<file path="config.mk">
export PLATFORM = asap7
export DESIGN_NAME = factorial_result_reader
export DESIGN_NICKNAME = d
export VERILOG_FILES = /design/src/rtl/factorial_result_reader.sv
export SDC_FILE = /design/constraint.sdc
export NUM_CORES = 1
export LEC_CHECK = 0
export ABC_AREA = 1
export BUFFER_PORTS_ARGS = -buffer_cell BUFx2_ASAP7_75t_R
export CAP_MARGIN = 20
export CORE_MARGIN = 1.2
export CORE_UTILIZATION = 51
export CORNER = WC
export DETAILED_ROUTE_END_ITERATION = 6
export GPL_TIMING_DRIVEN = 1
export PLACE_DENSITY = 0.76
export SYNTH_ARGS = -nofsm -noshare
export SYNTH_HDL_FRONTEND = slang
export SYNTH_SLANG_ARGS = --single-unit
</file>
<file path="constraint.sdc">
# times in ps, capacitances in fF
create_clock -name clk -period 450 [get_ports clk]
set_input_delay 22.5 -clock clk [delete_from_list [all_inputs] [get_ports clk]]
set_output_delay 22.5 -clock clk [all_outputs]
set_load 5 [all_outputs]
</file>
<file path="src/rtl/factorial_result_reader.sv">
// Factorial result reader: snapshots the engine result when op_done rises, streams it
// LSW-first as WORD_W words over valid/ready, then pulses irq and optionally op_clear.
module factorial_result_reader #(
    parameter int unsigned RESULT_W = 128,
    parameter int unsigned WORD_W   = 32,
    localparam int unsigned NUM_WORDS = RESULT_W / WORD_W,
    localparam int unsigned IDX_W     = (NUM_WORDS > 1) ? $clog2(NUM_WORDS) : 1
) (
    input  logic                clk,
    input  logic                reset,
    input  logic                op_done,
    input  logic [RESULT_W-1:0] result,
    input  logic                auto_clear,
    input  logic                rd_ready,
    output logic                rd_valid,
    output logic [WORD_W-1:0]   rd_data,
    output logic [IDX_W-1:0]    rd_index,
    output logic                rd_last,
    output logic                op_clear,
    output logic                irq,
    output logic                busy,
    output logic                missed
);

    typedef enum logic [1:0] {StIdle, StSend, StDone} state_e;

    localparam logic [IDX_W-1:0] LastIdx = IDX_W'(NUM_WORDS - 1);

    state_e              state_q, state_d;
    logic [RESULT_W-1:0] buffer_q, buffer_d;
    logic [IDX_W-1:0]    idx_q, idx_d;
    logic                done_q;
    logic                missed_q, missed_d;
    logic                rise;

    assign rise = op_done & ~done_q;

    // State, buffer, index, edge-detect and sticky-miss registers.
    always_ff @(posedge clk) begin
        if (reset) begin
            state_q  <= StIdle;
            buffer_q <= '0;
            idx_q    <= '0;
            done_q   <= 1'b0;
            missed_q <= 1'b0;
        end else begin
            state_q  <= state_d;
            buffer_q <= buffer_d;
            idx_q    <= idx_d;
            done_q   <= op_done;
            missed_q <= missed_d;
        end
    end

    // Next-state logic; the buffer only loads on a rise seen in idle so it stays frozen
    // for the whole transfer.
    always_comb begin
        state_d  = state_q;
        buffer_d = buffer_q;
        idx_d    = idx_q;
        missed_d = missed_q;
        unique case (state_q)
            StIdle: begin
                if (rise) begin
                    buffer_d = result;
                    idx_d    = '0;
                    state_d  = StSend;
                end
            end
            StSend: begin
                if (rise) missed_d = 1'b1;
                if (rd_ready) begin
                    if (idx_q == LastIdx) begin
                        state_d = StDone;
                    end else begin
                        idx_d = idx_q + 1'b1;
                    end
                end
            end
            StDone: begin
                if (rise) missed_d = 1'b1;
                state_d = StIdle;
            end
            default: state_d = StIdle;
        endcase
    end

    // Outputs decoded from state and registers only; rd_ready never reaches rd_valid.
    always_comb begin
        rd_valid = (state_q == StSend);
        rd_data  = buffer_q[idx_q*WORD_W +: WORD_W];
        rd_index = idx_q;
        rd_last  = rd_valid && (idx_q == LastIdx);
        irq      = (state_q == StDone);
        op_clear = (state_q == StDone) && auto_clear;
        busy     = (state_q != StIdle);
        missed   = missed_q;
    end

endmodule

</file>
==> impl_metrics.tcl, run 1 <==
set metrics [dict create \
    outcome "complete, but fails checks" \
    violations "setup timing" \
    max_stage_delay_ps 110 \
    tightest_slew_ps 170 \
    ys_top_cells_by_area "DFFHQNx1, AOI21x1, AO21x1, NAND2x2, NAND2x1" \
    synth_nets 954 \
    dp_hpwl_um 1540 \
    rows 53 \
    grt_use_total_pct 10.8 \
    cts.reportedPaths.clkPinSlew_ps 25 \
    die_y_um 17.0 \
    synthDistinctLibCells 21 \
    m3_length_um 1640 \
    vias 9922 \
    synth_seq_cells 134 \
    worst_slack_ps -1.38 \
    yosys.area.top_type "DFFHQNx1" \
    overflow 0 \
    cts.sinks 134 \
    rsz0062_at_grt "yes" \
    layout_commonest_cell "BUFx2" \
    final_nets 1539 \
    grt_pass1_wl_um 4040 \
    ys_warn_count 1 \
    cap_violations 0 \
    hp-class "input pin to flop" \
    first_global_vias 8543 \
    antenna_left 0 \
    seq_area_frac_synth_pct 35.7 \
    fin_area_sq_um 162 \
    crit_path_start_kind "flop" \
    synth_area_sq_um 109 \
    critical_path_class "flop to primary output" \
    dr_wl_m4_um 312 \
    final_cell_mix "BUFx2, AO21x1, AOI21x1" \
    syn-instance-count 821 \
    htree_levels 4 \
    pre_cts_ws_ps 59.7 \
    grt_max_degree 46 \
    final_hold_viol_count 0 \
    crit_fanout 23 \
    min_period_over_period_pct 100 \
    yosys.area.top_type_share_pct 35.7 \
    dieArea_sq_um 291 \
    num_io_pins 173 \
    drive_above_1_share_pct 56.4 \
    tns_ps -1.44 \
    maxSlewViolCount 0 \
    start_util_pct 52.5 \
    arrival_ps 429 \
    fp.coreArea_sq_um 209 \
    worstSkewPairLatency_ps 123 \
    dpl-instance-area_sq_um 120 \
    clock.fmax_mhz 2220 \
    drc 0 \
    hold_ws_ps 7.61 \
    area_growth_pct 47.8 \
    drt_first_pass_iters 4 \
    path_cells "BUFx6f, BUFx16f, AO21x1, OAI22x1, BUFx3" \
    wl_m2_um 933 \
    fillers 797 \
    slew_headroom_pct 46.8 \
    dieWidth_um 17.0 \
    peakVddDrop_mv 3.60 \
    setup_viol 2 \
    portBuffers 172 \
    place.gp.congestion 0.537 \
    skew_ps 7.55 \
    wl_per_cell_um 1.99 \
    leakage_uw 2.12 \
    cpMaxStageDelayCell "DFFHQNx3" \
    syn_area_per_cell_sq_um 0.133 \
    clock_path_buffers 2 \
    worstPathRequired_ps 428 \
    vias_per_cell 6.51 \
    finalWirelength_um 3030 \
    finalCriticalPeriod_ps 451 \
    cts_buffers 17 \
    cts_tree "built" \
    critPathCaptureType "primary output" \
    cts_root_buffer "BUFx4" \
    powerDensity_nw_per_um2 5700 \
    drt_iter0_drc 141 \
    total_power_uw 922 \
    antennaDiodeCount 0 \
]
## critical path: cells and delay by family (launching register included)
family | cells | cell delay (ps)
compound gates | 2 | 64
buf+inv | 3 | 126
flops | 1 | 110
## kinds of logic (layout without fill, tap and decap cells)
kind of cell	count (synthesis)	in the layout	synth area share, %
buffers and inverters	117	715	8.70
AND/OR/NAND/NOR	241	241	23.9
flip-flops	134	134	35.7
AO/OA/AOI/OAI	329	329	31.7
## stage by stage
stage	instances	util [%]
floorplan	821	-
global placement	1052	57.7
detailed placement	1052	57.7
CTS	1311	69.9
global route	1525	77.5
finish	1525	77.5
## synth_stat cells, drive strengths merged
cell,count
NAND2,167
AO21,160
AOI21,134
DFFHQN,134
BUF,74
INV,43
AND2,35
NOR2,35
OAI22,32
OAI21,3
AND3,1
AND4,1
NAND3,1
NOR3,1
## report_power, final
part           total (uW)  switching [uW]  internal [uW]
sequential            311            8.21            302
clock                 357             124            233
combinational         254             133            120
total                 922             265            655
## state kept, by name (all words and copies together) (netlist names)
| name | flops |
|---|---|
| done_q | 1 |
| rd_index | 2 |
| state_q | 2 |
| missed | 1 |
| buffer_q | 128 |
## per-layer routing
layer  vias to the layer above  global-route usage (%)
M1                        3893                       -
M2                        5184                    22.6
M3                         693                    23.3
M4                         150                    3.43
M5                           2                    3.27
M6                           0                       0
M7                           -                       0
## repair_timing
action                                  in CTS  in global routing
pin swaps                                    1                 14
hold buffers                               220                212
endpoints found under the hold margin      133                 81
setup buffers                                3                  2
gates cloned                                 4                  0
resized for setup                           67                  6
endpoints found under the setup margin      33                 33
## final timing paths
kind	start	end	slack, ps	cells after the start
setup / recovery	rd_index[0]	rd_data[5]	-1	5
hold / removal	result[89]	buffer_q[89]	8	6
setup reg to reg	state_q[1]	buffer_q[28]	12	6
hold reg to reg	missed	missed	79	1
## layout make-up
| type | count | area, sq um | share of cell area [%] |
|---|---|---|---|
| multi-input cells | 570 | 61.1 | 37.8 |
| repair buffers | 640 | 49.4 | 30.6 |
| flip-flops and latches | 134 | 39.1 | 24.2 |
| clock buffers | 25 | 6.04 | 3.73 |
| well taps | 106 | 3.09 | 1.91 |
| inverters | 43 | 2.03 | 1.25 |
| clock inverters | 7 | 0.904 | 0.559 |
No activity file was read; power rests on OpenSTA's default activity.
==> run 2, diff against run 1 <==
--- a/config.mk
+++ b/config.mk
@@ -14,6 +14,7 @@
 export DETAILED_ROUTE_END_ITERATION = 6
 export GPL_TIMING_DRIVEN = 1
 export PLACE_DENSITY = 0.76
+export REMOVE_ABC_BUFFERS = 1
 export SYNTH_ARGS = -nofsm -noshare
 export SYNTH_HDL_FRONTEND = slang
 export SYNTH_SLANG_ARGS = --single-unit
==> impl_metrics.tcl, run 2 (synthesis results as in run 1) <==
set metrics [dict create \
    clock.fmax_mhz 2190 \
    powerDensity_nw_per_um2 5270 \
    drt_first_pass_iters 4 \
    grt_use_total_pct 11.0 \
    cts_tree "built" \
    cap_violations 0 \
    dp_hpwl_um 1560 \
    min_path_cells 6 \
    seq_area_sq_um 39.1 \
    dieArea_sq_um 291 \
    rrSetupSlack_ps 18 \
    cts.reportedPaths.clkPinSlew_ps 23 \
    rsz0062_at_grt "yes" \
    num_io_pins 173 \
    finalCriticalPeriod_ps 456 \
    use_m4_pct 3.64 \
    fillers 826 \
    vias 10100 \
    crit_start "rd_index[0]" \
    wl_per_cell_um 1.98 \
    fp.coreArea_sq_um 209 \
    fin_area_sq_um 162 \
    dr_wl_m4_um 321 \
    arrival_ps 434 \
    grt_use_m3_pct 22.5 \
    intPower_uw 591 \
    htree_levels 4 \
    vias_per_cell 6.53 \
    worst_slack_ps -6.24 \
    dpl-instance-area_sq_um 120 \
    drive_above_1_share_pct 57.0 \
    reg2reg_depth 9 \
    portBuffers 172 \
    grt_max_degree 57 \
    peakVddDrop_mv 2.58 \
    tightest_slew_ps 204 \
    dieWidth_um 17.0 \
    skew_ps 7.37 \
    maxSlewViolCount 0 \
    violations "setup timing" \
    crit_fanout 5 \
    drt_iter0_drc 185 \
    pwr-share-seq_pct 36.4 \
    first_global_vias 8450 \
    busiest_layer "M2" \
    largest_register "buffer_q" \
    final_nets 1559 \
    finalWirelength_um 3060 \
    cts_root_buffer "BUFx4" \
    power.net_switching_uw 261 \
    worstPathRequired_ps 428 \
    place.gp.congestion 0.532 \
    rr_endpoint "buffer_q[21]" \
    final_hold_viol_count 0 \
    cts.sinks 134 \
    die_y_um 17.0 \
    power_frac_clock_pct 33.2 \
    antennaDiodeCount 0 \
    rows 53 \
    grt_pass1_wl_um 4100 \
    min_from "rd_ready" \
    crit_path_start_kind "flop" \
    overflow 0 \
    outcome "complete, but fails checks" \
    r2r-start "state_q[1]" \
    utilization_pct 77.8 \
    clock_path_buffers 2 \
    final_cell_mix "BUFx2, AO21x1, AOI21x1" \
    critical_path_class "flop to primary output" \
    leakage_uw 2.16 \
    antenna_left 0 \
    hp-class "input pin to flop" \
    p_sw_share_pct 30.5 \
    worstSkewPairLatency_ps 123 \
    wl_m2_um 997 \
    hold_end "rd_index[0]" \
    slew_headroom_pct 36.2 \
    start_util_pct 52.5 \
    layout_commonest_cell "BUFx2" \
    drc 0 \
    min_period_over_period_pct 101 \
    use_m2_pct 24.2 \
    area_growth_pct 48.3 \
    multiInputGateArea_sq_um 61.0 \
    m3_length_um 1640 \
    p_comb_share_pct 30.4 \
    critPathCaptureType "primary output" \
    largest_reg_flops 128 \
    cts_buffers 17 \
    setup_viol 6 \
]
[run 2: changes by cell type in the layout (fill, tap and decap cells not counted), moves of 3 or more]
cell | previous run | this run
AND2x2 | 31 | 34
AND2x4 | 4 | 1
BUFx12f | 4 | 9
BUFx2 | 581 | 591
BUFx24 | 5 | 0
BUFx3 | 41 | 45
BUFx4f | 0 | 3
INVx3 | 4 | 7
INVx6 | 3 | 0
[run 2: per-stage QoR]
stage	total power (uW)	setup slack, ps	instances	hold WS, ps	TNS (ps)
2_1_floorplan	479	-638	747	13.8	-88685
3_3_place_gp	506	84.1	1054	64.1	0
3_5_place_dp	507	77.7	1054	64.7	0
4_1_cts	817	1.51	1311	-66.1	0
5_1_grt	874	-17.0	1545	2.37	-361
6_report	855	-6.24	1545	5.20	-19.4
[run 2: worst max path at each step]
stage,endpoint,slack [ps],cells after the start
after floorplan,rd_data[0],-638,3
after global placement,buffer_q[74],84,4
after detailed placement,buffer_q[14],78,6
after CTS,rd_data[28],2,6
after global routing,rd_data[8],-17,6
final,rd_data[29],-6,6
[run 2: timing repair]
item | in CTS | in global routing
setup buffers | 3 | 5
resized for setup | 61 | 22
pin swaps | 1 | 7
endpoints found under the setup margin | 33 | 33
cloned | 3 | 6
hold endpoints to repair | 134 | 72
hold buffers | 219 | 223
[run 2: power by group through the flow]
stage               combinational [uW]  clock [uW]  sequential (uW)
CTS                                223         283              311
finish                             260         284              311
global placement                   187           0              319
global route                       270         293              312
detailed placement                 187           0              320
floorplan                          156           0              323
[run 2: layout make-up]
| cell class | count | area share (%) |
|---|---|---|
| clock buffers | 23 | 2.72 |
| flip-flops and latches | 134 | 24.1 |
| clock inverters | 9 | 0.458 |
| multi-input cells | 570 | 37.6 |
| well taps | 106 | 1.90 |
| inverters | 43 | 1.28 |
| repair buffers | 660 | 31.9 |
[run 2: critical path, cell delays in order, from the launching register on]
cell	delay, ps
DFFHQNx3	119
BUFx12f	44
INVx11	18
BUFx6f	29
AO21x1	37
OAI22x1	21
BUFx3	38
[run 2: per-layer routing]
layer / share of wire, % / vias to the layer above
M7: 0 / -
M6: 0 / 0
M5: 3.2 / 0
M4: 10 / 109
M3: 54 / 664
M2: 33 / 5383
M1: - / 3933
==> run 3, diff against run 2 <==
==> constraint.sdc (replaced) <==
# times in ps, capacitances in fF
create_clock -name clk -period 490 [get_ports clk]
set_input_delay 24.5 -clock clk [delete_from_list [all_inputs] [get_ports clk]]
set_output_delay 24.5 -clock clk [all_outputs]
set_load 5 [all_outputs]
==> impl_metrics.tcl, run 3 (synthesis results as in run 1) <==
set metrics [dict create \
    outcome "completed" \
    final_cell_mix "BUFx2, AO21x1, AOI21x1" \
    portBuffers 172 \
    overflow 0 \
    cpLargestDelayFamily "buffers and inverters" \
    maxSlewViolCount 0 \
    largest_reg_flops 128 \
    num_io_pins 173 \
    arrival_ps 456 \
    fillers 894 \
    reg2reg_depth 7 \
    rows 53 \
    start_util_pct 52.5 \
    first_global_vias 8483 \
    dr_wl_m4_um 284 \
    hold_end "rd_index[0]" \
    wl_per_cell_um 1.88 \
    rsz0062_at_grt "yes" \
    antenna_left 0 \
    cpMaxStageDelayCell "DFFHQNx3" \
    powerDensity_nw_per_um2 4940 \
    setup_viol 0 \
    drt_iter0_drc 134 \
    htree_levels 4 \
    m3_length_um 1510 \
    crit_fanout 27 \
    cap_violations 0 \
    finalCriticalPeriod_ps 480 \
    critical_path_class "flop to primary output" \
    die_y_um 17.0 \
    dp_hpwl_um 1530 \
    min_from "rd_ready" \
    dieWidth_um 17.0 \
    min_period_over_period_pct 98.0 \
    critPathCaptureType "primary output" \
    hp-class "input pin to flop" \
    place.gp.congestion 0.530 \
    fp.coreArea_sq_um 209 \
    rrSetupSlack_ps 11 \
    area_growth_pct 44.4 \
    dieArea_sq_um 291 \
    drc 0 \
    max_stage_delay_ps 121 \
    cts_buffers 17 \
    grt_max_degree 79 \
    min_path_cells 6 \
    skew_ps 7.64 \
    largest_register "buffer_q" \
    finalWirelength_um 2860 \
    r2r-start "state_q[0]" \
    peakVddDrop_mv 2.90 \
    slew_headroom_pct 37.4 \
    utilization_pct 75.7 \
    drt_first_pass_iters 4 \
    layout_commonest_cell "BUFx2" \
    path_cells "BUFx3, AND2x2, OAI22x1, BUFx2" \
    crit_path_start_kind "flop" \
    cts_tree "built" \
    clock.fmax_mhz 2080 \
    cts_root_buffer "BUFx4" \
    cts.reportedPaths.clkPinSlew_ps 23 \
    clock_path_buffers 2 \
    final_hold_viol_count 0 \
    grt_pass1_wl_um 4000 \
    final_nets 1535 \
    antennaDiodeCount 0 \
    vias 9796 \
    leakage_uw 2.00 \
    critical_path_buf_inv_count 2 \
    postCtsSetupBuffers 0 \
    drive_above_1_share_pct 56.0 \
    worstSkewPairLatency_ps 123 \
    vias_per_cell 6.44 \
    cts.sinks 134 \
    rr_endpoint "buffer_q[104]" \
    grt_use_total_pct 10.7 \
    wl_m2_um 961 \
    tightest_slew_ps 200 \
    worstPathRequired_ps 466 \
    total_power_uw 781 \
]
[run 3: metrics by stage]
step	setup WS [ps]	hold slack, ps	cells	area (sq um)	TNS (ps)
after global routing	-9.40	0.665	1521	158	-36.6
after CTS	2.29	-65.4	1305	142	0
after global placement	92.5	66.1	1053	120	0
final	9.83	3.54	1521	158	0
after floorplan	-600	15.8	747	102	-82113
after detailed placement	85.0	66.5	1053	120	0
[run 3: worst register-to-register path, stage delays in order (launching register included)]
cell and delay (ps):
DFFHQNx1 132, NAND2x2 33, NOR2x2 73, BUFx6f 91, NAND2x1 35, BUFx2 38
AOI21x1 18, BUFx2 37
[run 3: how the worst max path moves through the flow]
stage	start	endpoint	slack, ps	cells after the start
after floorplan	rd_index[0]	rd_data[0]	-600	3
after global placement	state_q[0]	buffer_q[106]	92	5
after detailed placement	state_q[0]	buffer_q[16]	85	5
after CTS	state_q[1]	rd_last	2	5
after global routing	rd_index[0]	rd_data[13]	-9	4
final	rd_index[0]	rd_data[13]	10	4
[run 3: per-layer routing]
layer  vias to the layer above  part of all wire, %  track usage (%)
M7                           -                    0                0
M6                           0                    0                0
M5                           0                  3.6             3.17
M4                         114                  9.9             3.43
M3                         625                   53             22.2
M2                        5172                   34             23.2
M1                        3885                    -                -
[run 3: where the power goes]
part	internal, uW	switching, uW	total, uW
clock network	152	121	273
registers	277	7.81	286
logic	102	119	222
total	531	248	781
[run 3: repair_timing]
action | in CTS | in global routing
hold buffers | 220 | 216
setup endpoints to repair | 10 | 14
gates resized for setup | 4 | 8
endpoints found under the hold margin | 134 | 85
[run 3: area by class of cell]
class / count / area (sq um) / area share [%]
clock inverter: 12 / 1.74 / 1.10
clock buffer: 20 / 4.13 / 2.61
tap: 106 / 3.09 / 1.96
sequential: 134 / 39.1 / 24.8
multi-input combinational: 570 / 60.9 / 38.5
inverter: 43 / 1.94 / 1.23
timing repair buffer: 636 / 47.1 / 29.8
